<file path="src/rtl/wrr_arbiter_pkg.sv">
// Shared types and helpers for the weighted round-robin arbiter.
package wrr_arbiter_pkg;

  typedef enum logic {IDLE, BUSY} arb_state_e;

  // Index of the set bit in a one-hot vector (up to 32 requesters); 0 for all-zero.
  function automatic logic [4:0] onehot2idx(input logic [31:0] oh);
    logic [4:0] r;
    r = '0;
    for (int i = 0; i < 32; i++)
      if (oh[i]) r = r | 5'(i);
    return r;
  endfunction

endpackage

</file>
<file path="src/rtl/rr_prio_pick.sv">
// Rotating-priority search: first set req bit at or after start, wrapping N-1 -> 0.
module rr_prio_pick #(
  parameter int N   = 8,
  parameter int IDW = $clog2(N)
) (
  input  logic [N-1:0]   req,
  input  logic [IDW-1:0] start,
  output logic           found,
  output logic [IDW-1:0] idx
);

  // Scan from the farthest offset back to start so the nearest hit wins.
  always_comb begin
    int c;
    c     = 0;
    found = 1'b0;
    idx   = '0;
    for (int k = N - 1; k >= 0; k--) begin
      c = int'(start) + k;
      if (c >= N) c = c - N;
      if (req[IDW'(c)]) begin
        found = 1'b1;
        idx   = IDW'(c);
      end
    end
  end

endmodule

</file>
<file path="src/rtl/wrr_arbiter.sv">
// N-requester weighted round-robin arbiter with weight+1 cycle bursts.
// Define WRR_LOCK_EN to add a per-requester lock input that extends a burst.
module wrr_arbiter
  import wrr_arbiter_pkg::*;
#(
  parameter int N   = 8,
  parameter int WW  = 4,
  localparam int IDW = $clog2(N)
) (
  input  logic            clk,
  input  logic            rst,
  input  logic [N-1:0]    req,
  input  logic [N*WW-1:0] weight,
`ifdef WRR_LOCK_EN
  input  logic [N-1:0]    lock,
`endif
  output logic [N-1:0]    grant,
  output logic [IDW-1:0]  grant_id,
  output logic            grant_valid
);

  arb_state_e           state;
  logic [IDW-1:0]       ptr;
  logic [WW-1:0]        credit;
  logic [N-1:0][WW-1:0] w_arr;
  logic [IDW-1:0]       owner, owner_nxt, start;
  logic                 lock_o, hold, found;
  logic [IDW-1:0]       pick_idx;

  assign w_arr     = weight;
  assign owner     = IDW'(onehot2idx(32'(grant)));
  assign owner_nxt = (owner == IDW'(N - 1)) ? '0 : owner + 1'b1;

`ifdef WRR_LOCK_EN
  assign lock_o = lock[owner];
`else
  assign lock_o = 1'b0;
`endif

  assign hold  = (state == BUSY) && req[owner] && ((credit != '0) || lock_o);
  // On release the old owner is searched last.
  assign start = (state == BUSY) ? owner_nxt : ptr;

  rr_prio_pick #(.N(N), .IDW(IDW)) u_pick (
    .req   (req),
    .start (start),
    .found (found),
    .idx   (pick_idx)
  );

  always_ff @(posedge clk) begin
    if (rst) begin
      state       <= IDLE;
      ptr         <= '0;
      credit      <= '0;
      grant       <= '0;
      grant_id    <= '0;
      grant_valid <= 1'b0;
    end else if (hold) begin
      if (credit != '0) credit <= credit - 1'b1;
    end else begin
      if (state == BUSY) ptr <= owner_nxt;
      if (found) begin
        state       <= BUSY;
        grant       <= {{(N-1){1'b0}}, 1'b1} << pick_idx;
        grant_id    <= pick_idx;
        grant_valid <= 1'b1;
        credit      <= w_arr[pick_idx];
      end else begin
        state       <= IDLE;
        grant       <= '0;
        grant_id    <= '0;
        grant_valid <= 1'b0;
        credit      <= '0;
      end
    end
  end

endmodule

</file>
<file path="config.mk">
export PLATFORM = asap7
export DESIGN_NAME = wrr_arbiter
export DESIGN_NICKNAME = d
export VERILOG_FILES = /design/src/rtl/wrr_arbiter_pkg.sv /design/src/rtl/rr_prio_pick.sv /design/src/rtl/wrr_arbiter.sv
export SDC_FILE = /design/constraint.sdc
export NUM_CORES = 1
export LEC_CHECK = 0
export ABC_AREA = 1
export BUFFER_PORTS_ARGS = -buffer_cell BUFx2_ASAP7_75t_R
export CAP_MARGIN = 20
export CORE_MARGIN = 1
export CORE_UTILIZATION = 41
export CORNER = WC
export CTS_CLUSTER_DIAMETER = 50
export DETAILED_ROUTE_END_ITERATION = 8
export PLACE_DENSITY = 0.69
export SLEW_MARGIN = 25
export SYNTH_ARGS = -nofsm -noshare
export SYNTH_HDL_FRONTEND = slang
export SYNTH_SLANG_ARGS = --single-unit
export TNS_END_PERCENT = 50
</file>
<file path="constraint.sdc">
# times in ps, capacitances in fF
create_clock -name clk -period 1570 [get_ports clk]
set_input_delay 392.5 -clock clk [delete_from_list [all_inputs] [get_ports clk]]
set_output_delay 392.5 -clock clk [all_outputs]
set_load 1 [all_outputs]
</file>
# [Yosys cells after proc, flatten, opt, wreduce, memory -nomap -nowiden]
# Index checks and enable logic that the tools add are counted.
[totals] register_bits=19 input_bits=42 out_inout_bits=12 elab_cells=113
[classes] n_addsub=17 magnitude_cmp=18 eq_ne=2 shift=1 n_mux=67 n_reduce_logical=3
[op_table] op="3-bit two-way mux" count=23
[op_table] op="3-bit by 5-bit less-than comparator with 1-bit output, second input constant" count=8
[op_table] op="4-bit >= comparator, second input constant" count=7
[op_table] op="1-bit binary-select mux with 3-bit select" count=9
[op_table] op="1-bit two-way mux" count=27
[op_table] op="3-bit by 1-bit subtractor with 3-bit output, second input constant" count=8
[op_table] op="3-bit by 3-bit adder with 4-bit output, second input constant" count=4
[op_table] op="4-bit two-way mux" count=4
[op_table] op="4-bit binary-select mux with 3-bit select" count=1
[op_table] op="3-bit by 2-bit adder with 4-bit output, second input constant" count=2
[op_table] op="3-bit by 4-bit less-than comparator with 1-bit output, second input constant" count=2
[op_table] op="8-bit two-way mux" count=1
[op_table] op="1-bit by 3-bit << shifter with 8-bit output, first input constant" count=1
[op_table] op="3-bit by 1-bit adder with 4-bit output, second input constant" count=1
[op_table] op="3-bit by 4-bit >= comparator with 1-bit output, second input constant" count=1
[op_table] op="2-bit two-way mux" count=2
[op_table] op="4-bit nonzero test" count=1
[op_table] op="4-bit by 1-bit subtractor with 4-bit output, second input constant" count=1
[op_table] op="3-bit by 1-bit adder with 3-bit output, second input constant" count=1
[op_table] op="3-bit equality test, second input constant" count=1
[op_table] op="1-bit logical AND" count=2
[op_table] op="2-bit by 1-bit != test with 1-bit output, second input constant" count=1

# [Logic depth before layout (Yosys ltp)]
# Gate-level depths: netlist (run 1).
[depth] depth_word=28 depth_mapped=22 mapped_depth_nobuf=21

# [Modules after synthesis]
# From an unflattened synthesis (run 1), not the netlist that was laid out.
[hier_totals] hier_cells=331 hier_area_um2=39.220
[modules_own_cells] mod="wrr_arbiter" n_inst=1 cells_per_inst=194 area_each_um2=25.209
[modules_own_cells] mod="rr_prio_pick" n_inst=1 cells_per_inst=137 area_each_um2=14.011

# [Least setup slack after synthesis (run 1)]
# OpenSTA, ideal clock, no wires.
[synth_path] kind="input port to flip-flop" from="input port req[3]" to="register grant[4]" t_arrival_ps=857.6 required_ps=1541.7 setup_slack_ps=684.0 path_stages=16 cell_sequence="NAND3x1 > NAND2x1 > NAND2x1 > OAI21x1 > AND2x2 > AOI21x1 > INVx1 > AO21x1 > INVx1 > OAI21x1 > AOI21x1 > OAI21x1 > BUFx6f > NOR2x1 > AO21x1 > AND2x2"
[synth_via] elab_chain_len=13
[synth_rtl] element="start: declaration" line="wrr_arbiter.sv:12" text="input logic [N-1:0] req,"
[synth_rtl] element="1-bit binary-select mux with 3-bit select" line="rr_prio_pick.sv:21" text="if (req[IDW'(c)]) begin"
[synth_rtl] element="1-bit two-way mux (implied by the code) (2 in a row)" line="rr_prio_pick.sv:21"
[synth_rtl] element="3-bit two-way mux (8 in a row)" line="rr_prio_pick.sv:21"
[synth_rtl] element="1-bit by 3-bit << shifter with 8-bit output" line="wrr_arbiter.sv:65" text="grant <= {{(N-1){1'b0}}, 1'b1} << pick_idx;"
[synth_rtl] element="8-bit two-way mux" line="wrr_arbiter.sv:63" text="if (found) begin"
[synth_rtl] element="end signal: assignment" line="wrr_arbiter.sv:65"
[synth_rtl] element="end: declaration" line="wrr_arbiter.sv:17" text="output logic [N-1:0] grant,"
# Parallel ways exist; a longest one is shown, timed or not. The select of a mux whose other input is x is not followed.
# A chain may end at the register's enable or synchronous reset.

# [Worst setup path after layout (run 1)]
[layout_path] from="input port req[3]" to="register credit[0]"
[layout_via] elab_chain_len=15
[layout_rtl] element="1-bit binary-select mux with 3-bit select" line="rr_prio_pick.sv:21"
[layout_rtl] element="1-bit two-way mux (implied by the code) (2 in a row)" line="rr_prio_pick.sv:21"
[layout_rtl] element="3-bit two-way mux (8 in a row)" line="rr_prio_pick.sv:21"
[layout_rtl] element="4-bit binary-select mux with 3-bit select" line="wrr_arbiter.sv:68" text="credit <= w_arr[pick_idx];"
[layout_rtl] element="4-bit two-way mux (implied by the code)" line="wrr_arbiter.sv:68"
[layout_rtl] element="4-bit two-way mux" line="wrr_arbiter.sv:63"
[layout_rtl] element="4-bit two-way mux" line="wrr_arbiter.sv:59" text="end else if (hold) begin"
[layout_rtl] element="end signal: assignment" line="wrr_arbiter.sv:60" text="if (credit != '0) credit <= credit - 1'b1;"
[layout_rtl] element="end signal: assignment" line="wrr_arbiter.sv:68"
[layout_rtl] element="end: declaration" line="wrr_arbiter.sv:24" text="logic [WW-1:0] credit;"
# Parallel ways exist; a longest one is shown, timed or not. The select of a mux whose other input is x is not followed.

==> qor.yml, run 1 <==
run_status: "complete, no violations"
grt_pass1_wl_um: 1330
area_growth_pct: 13.7
critPathLaunchType: "input pin"
mostFrequentLayoutCell: "INVx1"
ys_warn_count: 1
synth_seq_area_share_pct: 14.0
cts_setup_buffers: 0
synth_top_cell_area_share_pct: 14.7
cts_made_buffers: 3
syn_inst: 375
grt_max_degree: 22
cts_resized: 0
synth_fp_nets: 417
via_per_inst: 6.21
worst_slack_ps: 592
core_um2: 95.0
cts_num_sinks: 19
place.gp.congestion: 0.615
slew_headroom_pct: 30.1
async_flop_share_pct: 0
drc_errors: 0
port_buffers: 53
skew_ps: 5.49
slew_viol_final: 0
wl_um: 766
ys_ff_latch: 19
min_from: "ptr[1]"
drive_above_1_share_pct: 26.8
postCtsHoldBufs: 0
period_share_pct: 62.3
final_cell_mix: "64 x INVx1, 58 x BUFx2, 50 x NAND2x1, 50 x AOI21x1, 45 x OAI21x1"
ys.flop_type: "DFFHQNx1"
firstDrtPassIters: 3
tightest_slew_ps: 224
cts_root_buffer: "BUFx2"
clkLatencyLatePin_ps: 67
hold_viol: 0
hpwlAfterDp_um: 658
crit_path_end_kind: "flop"
timing.rr.start: "grant[6]"
io_pins: 54
yosysTopAreaCell: "AOI21x1"
fin_cells: 497
initial_core_util_pct: 41.7
die_w_um: 11.8
first_iter_violations: 38
avgSynthCellArea_um2: 0.106
finalSetupViolCount: 0
synth_area_leaders: "AOI21x1 15%, DFFHQNx1 14%, OAI21x1 13%"
tns_ps: 0
rsz0062_at_grt: "false"
fill_cells: 552
period_needed_ps: 978
crit_type: "input pin to flop"
die_h_um: 11.8
cts_tree: "done"
grt-ovfl-total: 0
antennaDiodeCount: 0
syn_area_um2: 39.6
grt_pass1_vias: 3057
crit_path_max_fanout: 21
placedCellCount: 493
clkTransAtPathRegs_ps: 49
dieArea_um2: 140
clk_path_buf_depth: 2
ys_types: 31
crit_start: "req[3]"
max_freq_ghz: 1.02
grt_usage_pct: 7.03
num_vias: 3086
place_ws_ps: 526
htree_levels: 1
rows: 36
wl_per_cell_um: 1.54
cp.arrival_ps: 1022
required_ps: 1615
drtAntennaViolNets: 0
maxCapViolations: 0
nNetsFinal: 468
hp-class: "flop to flop"
metal layers:
metal	global-route usage (%)	wire, µm	vias to the layer above	share of wire [%]
M7	0	0	-	0
M1	-	-	1304	-
M2	16.8	322	1635	42
M4	2.06	60	15	7.8
M3	14.1	371	132	48
M6	0	0	0	0
M5	1.08	11	0	1.4
layout make-up:
cell class              instances  area (µm²)  share of cell area [%]
inverters                      68        3.08                    6.83
clock buffers                   4       0.292                   0.647
flip-flops and latches         19        5.54                    12.3
well taps                      72        2.10                    4.66
repair buffers                 54        3.94                    8.74
multi-input cells             280        30.1                    66.8
cell usage after synthesis, types with 2 or more instances:
| library cell | number |
|---|---|
| INVx1 | 64 |
| AOI21x1 | 50 |
| NAND2x1 | 50 |
| OAI21x1 | 45 |
| NOR2x1 | 43 |
| AO21x1 | 21 |
| DFFHQNx1 | 19 |
| AND2x2 | 14 |
| OA21x2 | 10 |
| XOR2x2 | 9 |
| NAND2x2 | 8 |
| NOR2x2 | 7 |
| NAND3x1 | 6 |
| AND3x1 | 4 |
| BUFx6f | 4 |
| BUFx2 | 3 |
| NOR3x1 | 3 |
| INVx2 | 2 |
cell families after synthesis:
family                 count (synthesis)  share of synthesized area (%)
AND/OR/NAND/NOR                      138                           34.5
AO/OA/AOI/OAI                        132                           37.4
buffers and inverters                 76                           10.0
flip-flops                            19                           14.0
XOR/XNOR                              10                           4.09
registers in the layout (all words and copies together), names as in the netlist:
signal and cells:
grant_id 3, grant 8, state 1, credit 4, ptr 3
worst max-delay path: stages:
cell and delay, ps:
BUFx2 31, NAND3x1 25, NAND2x1 30, NAND2x1 30, OAI21x1 34, AND2x2 48
AOI21x1 35, INVx1 43, AOI21x1 28, OAI21x1 19, AOI21x1 24, OAI21x1 18
BUFx2 82, INVx2 74, NAND2x1 27, AOI21x1 25, OAI21x1 23, AOI21x1 20
per-stage QoR:
| stage | cell area, µm² | hold WS, ps | utilization (%) |
|---|---|---|---|
| floorplan | 39.6 | 79.0 | - |
| global placement | 44.7 | 81.2 | 47.1 |
| detailed placement | 44.7 | 82.2 | 47.1 |
| CTS | 45.0 | 81.8 | 47.4 |
| global route | 45.0 | 84.0 | 47.4 |
| finish | 45.0 | 81.4 | 47.4 |
worst paths after layout:
kind / endpoint / slack (ps) / cells past startpoint
worst max-delay path: credit[0] / 592 / 18
worst min-delay path: ptr[1] / 81 / 1
worst max register to register: grant[5] / 594 / 18
worst min register to register: ptr[1] / 81 / 1
Power of run 1 is left out: the tool's default activity adds up to more than one toggle a clock period on the data nets, which glitch-free logic cannot reach.
==> run 2: changes to the inputs <==
Settings changed: PLACE_DENSITY 0.69 to 0.71.
Clock period 1570 ps to 820 ps, I/O delays scaled along.
==> qor.yml, run 2 (synthesis results as in run 1) <==
firstDrtPassIters: 2
required_ps: 866
place.gp.congestion: 0.622
hpwlAfterDp_um: 674
drc_errors: 0
wl_per_cell_um: 1.54
io_pins: 54
design_area_um2: 47.9
nNetsFinal: 497
num_vias: 3204
cts_root_buffer: "BUFx2"
cts_tree: "done"
multi_input_area_um2: 30.3
die_h_um: 11.8
dieArea_um2: 140
crit_type: "flop to flop"
fill_cells: 545
hold_viol: 0
via_per_inst: 6.09
period_needed_ps: 782
final_core_util_pct: 50.4
slew_viol_final: 0
postCtsHoldBufs: 0
regArea_um2: 5.54
cts_made_buffers: 3
drtAntennaViolNets: 0
area_growth_pct: 20.8
finalSetupViolCount: 0
core_um2: 95.0
port_buffers: 53
crit_path_max_fanout: 8
maxCapViolations: 0
grt_pass1_vias: 3099
slew_headroom_pct: 46.4
die_w_um: 11.8
rsz0062_at_grt: "false"
cts_num_sinks: 19
clk_path_buf_depth: 2
skew_ps: 5.97
run_status: "complete, no violations"
hp-class: "flop to flop"
drive_above_1_share_pct: 32.2
reg.largest.list: "grant x8, credit x4"
grt_pass1_wl_um: 1330
wl_um: 808
largest_reg_flops: 8
tightest_slew_ps: 172
crit_path_end_kind: "flop"
initial_core_util_pct: 41.7
first_iter_violations: 15
clkLatencyLatePin_ps: 67
rows: 36
grt_max_degree: 17
htree_levels: 1
final_cell_mix: "76 x BUFx2, 63 x INVx1, 50 x AOI21x1, 49 x NAND2x1, 45 x OAI21x1"
period_share_pct: 95.4
regMostFlops: "grant"
antennaDiodeCount: 0
mostFrequentLayoutCell: "BUFx2"
critPathLaunchType: "flop"
clkTransAtPathRegs_ps: 50
cp.arrival_ps: 828
max_freq_ghz: 1.28
post_dp_cell_area_um2: 45.9
grt-ovfl-total: 0
grt_usage_pct: 7.05
## run 2: worst paths after layout
check | start | slack [ps] | cells past startpoint | to
hold reg to reg | ptr[0] | 81 | 1 | ptr[0]
setup reg to reg | grant[6] | 38 | 21 | credit[2]
setup / recovery | grant[6] | 38 | 21 | credit[2]
hold / removal | ptr[0] | 81 | 1 | ptr[0]
## run 2: layout make-up
| class | count | area share, % |
|---|---|---|
| Clock buffer | 4 | 0.609 |
| Inverter | 68 | 6.49 |
| Multi-Input combinational cell | 280 | 63.3 |
| Sequential cell | 19 | 11.6 |
| Tap cell | 72 | 4.39 |
| Timing Repair Buffer | 83 | 13.7 |
## run 2: routing by layer
layer / global-route usage, % / share of wire [%] / wire length (µm) / vias to the layer above
M1: - / - / - / 1361
M2: 16.1 / 39 / 318 / 1681
M3: 14.6 / 50 / 404 / 145
M4: 1.98 / 8.5 / 69 / 17
M5: 1.45 / 2.0 / 16 / 0
M6: 0 / 0 / 0 / 0
M7: 0 / 0 / 0 / -
## run 2: stage by stage
stage	setup slack, ps	setup TNS [ps]	std cells	hold WS (ps)
after floorplan	46.5	0	375	79.0
after global placement	-0.226	-0.226	506	81.6
after detailed placement	-6.95	-20.8	506	82.3
after CTS	2.08	0	516	82.0
after global routing	4.07	0	526	85.1
final	37.7	0	526	81.2
## run 2: worst max-delay path, cell delays in order, from the launching register on
cell      delay [ps]
DFFHQNx1         101
BUFx2             48
AND2x2            35
NAND2x1           29
XOR2x2            47
OAI21x1           21
BUFx2             47
XOR2x2            58
NOR2x1            28
NOR2x1            40
OAI21x1           28
NOR2x1            24
NOR2x1            25
INVx1             18
AOI21x1           20
OAI21x1           18
AOI21x1           29
BUFx4f            49
OAI21x1           24
NAND2x1           28
AOI21x1           19
AOI21x1           20
## run 2: timing repair
action                     in CTS  in global routing
hold endpoints to repair        0                  0
resized for setup               0                  7
pin swaps                       2                  5
setup endpoints to repair       6                  6
setup buffers                   6                 10
Power of run 2 is left out for the same reason.
==> run 3: changes to the inputs <==
Settings changed: ABC_AREA 1 to unset, PLACE_DENSITY 0.71 to 0.72.
==> qor.yml, run 3 <==
period_share_pct: 98.5
grt_pass1_vias: 3119
worst_ir_drop_vdd_mv: 2.54
synth_area_leaders: "DFFHQNx1 15%, AO21x1 7.2%, OA211x2 7.0%"
regMostFlops: "grant"
die_w_um: 11.4
grt_max_degree: 21
maxCapViolations: 0
drtAntennaViolNets: 0
core_um2: 86.3
grt_pass1_wl_um: 1440
required_ps: 900
finalSetupViolCount: 0
io_pins: 54
cts_num_sinks: 19
skew_ps: 6.96
ys_types: 38
ys_warn_count: 1
synth_seq_area_share_pct: 15.2
critPathLaunchType: "flop"
crit_type: "flop to flop"
place.gp.congestion: 0.593
initial_core_util_pct: 42.3
postCtsHoldBufs: 0
use_m2_pct: 19.7
synth_top_cell_area_share_pct: 15.2
cts_root_buffer: "BUFx2"
final_cell_mix: "74 x BUFx2, 30 x AO21x1"
synth_common_cells: "30 x AO21x1, 23 x AND2x2, 23 x INVx1, 23 x NAND2x1, 23 x OA21x2"
wl_per_cell_um: 2.01
worst_slack_ps: 11.9
p_leak_nw: 472
async_flop_share_pct: 0
first_iter_violations: 73
syn_area_um2: 36.5
num_vias: 3462
yosysTopAreaCell: "DFFHQNx1"
clkLatencyLatePin_ps: 72
run_status: "complete, no violations"
grt-ovfl-total: 0
wl_um: 902
place_ws_ps: 1.74
area_growth_pct: 17.9
power_density_nw_per_um2: 7750
fin_cells: 449
cpPeakStageDelay_ps: 105
mostFrequentLayoutCell: "BUFx2"
reg.largest.list: "grant x8, credit x4"
firstDrtPassIters: 4
slew_headroom_pct: 45.4
placedCellCount: 436
nNetsFinal: 424
grt.busiest_layer: "M2"
cts_tree: "done"
hold_viol: 0
power_uw: 333
grt_usage_pct: 8.01
tns_ps: 0
cp_common_cell: "AO21x1"
yosysMostFrequentCell: "AO21x1"
clkTransAtPathRegs_ps: 60
clk_path_buf_depth: 2
ys_ff_latch: 19
port_buffers: 53
crit_path_end_kind: "flop"
largest_reg_flops: 8
m4_usage_pct: 1.05
cp.arrival_ps: 888
design_area_um2: 43.0
m3_usage_pct: 15.5
slew_viol_final: 0
die_h_um: 11.4
tightest_slew_ps: 175
hpwlAfterDp_um: 710
rows: 34
rrSetupSlack_ps: 12
post_dp_cell_area_um2: 41.5
dieArea_um2: 131
cpMaxStageDelayCell: "DFFHQNx1"
period_needed_ps: 808
ys.flop_type: "DFFHQNx1"
max_freq_ghz: 1.24
synth_fp_nets: 364
hp-class: "flop to flop"
path_cells: "AND4x1, BUFx6f, XNOR2x2, AO21x1, BUFx2, OA211x2, OA21x2, OA221x2, OA21x2, BUFx2, AO21x1, AO21x1, OA211x2, AO221x1"
via_per_inst: 7.71
drive_above_1_share_pct: 46.7
antennaDiodeCount: 0
crit_path_max_fanout: 11
htree_levels: 1
cts_made_buffers: 3
syn_inst: 322
drc_errors: 0
avgSynthCellArea_um2: 0.113
[run 3: area by class of cell]
class,count,area [µm²]
Inverter,24,1.06
Clock buffer,4,0.656
Multi-Input combinational cell,256,27.9
Sequential cell,19,5.54
Fill cell,447,43.2
Tap cell,68,1.98
Timing Repair Buffer,78,5.90
[run 3: cells by family (layout without fill, tap and decap cells)]
family | Yosys count | after routing | synth area share, %
compound gates | 128 | 128 | 43.3
simple gates | 123 | 123 | 30.8
buf+inv | 47 | 106 | 8.47
flops | 19 | 19 | 15.2
xor+xnor | 5 | 5 | 2.24
[run 3: worst paths after layout]
path | startpoint | end | cells after the start
worst max-delay path | grant[3] | credit[2] | 14
worst min register to register | grant[3] | grant[3] | 2
worst min-delay path | grant[3] | grant[3] | 2
worst max register to register | grant[3] | credit[2] | 14
[run 3: layer usage]
| layer | share of wire, % | wire, µm | up-vias |
|---|---|---|---|
| M5 | 4.7 | 42 | 0 |
| M2 | 38 | 344 | 1837 |
| M7 | 0 | 0 | - |
| M4 | 9.4 | 85 | 39 |
| M6 | 0 | 0 | 0 |
| M1 | - | - | 1318 |
| M3 | 48 | 430 | 268 |
[run 3: timing repair]
action,CTS,global route
endpoints found under the setup margin,6,12
gates cloned,0,0
setup buffers,1,8
gates resized for setup,0,3
pin swaps,1,0
[run 3: critical path: cells and delay by family, from the launching register on]
kind	cells	cell delay, ps
AOI/OAI and AO/OA	9	434
xor gates and xnor gates	1	63
buffers and inverters	3	140
DFF	1	105
and+or+nand+nor	1	70
[run 3: stage by stage]
stage | util [%] | hold slack [ps]
after global placement | 48.1 | 115
after detailed placement | 48.1 | 117
after floorplan | - | 111
final | 49.9 | 120
after CTS | 49.0 | 117
after global routing | 49.9 | 125
[run 3: power breakdown]
part	switching [mW]	internal [mW]	leakage, nW
clock	0.00766	0.0125	12.7
combinational	0.136	0.138	406
sequential	0.00488	0.0336	52.4
No activity file was read; power rests on OpenSTA's default activity.
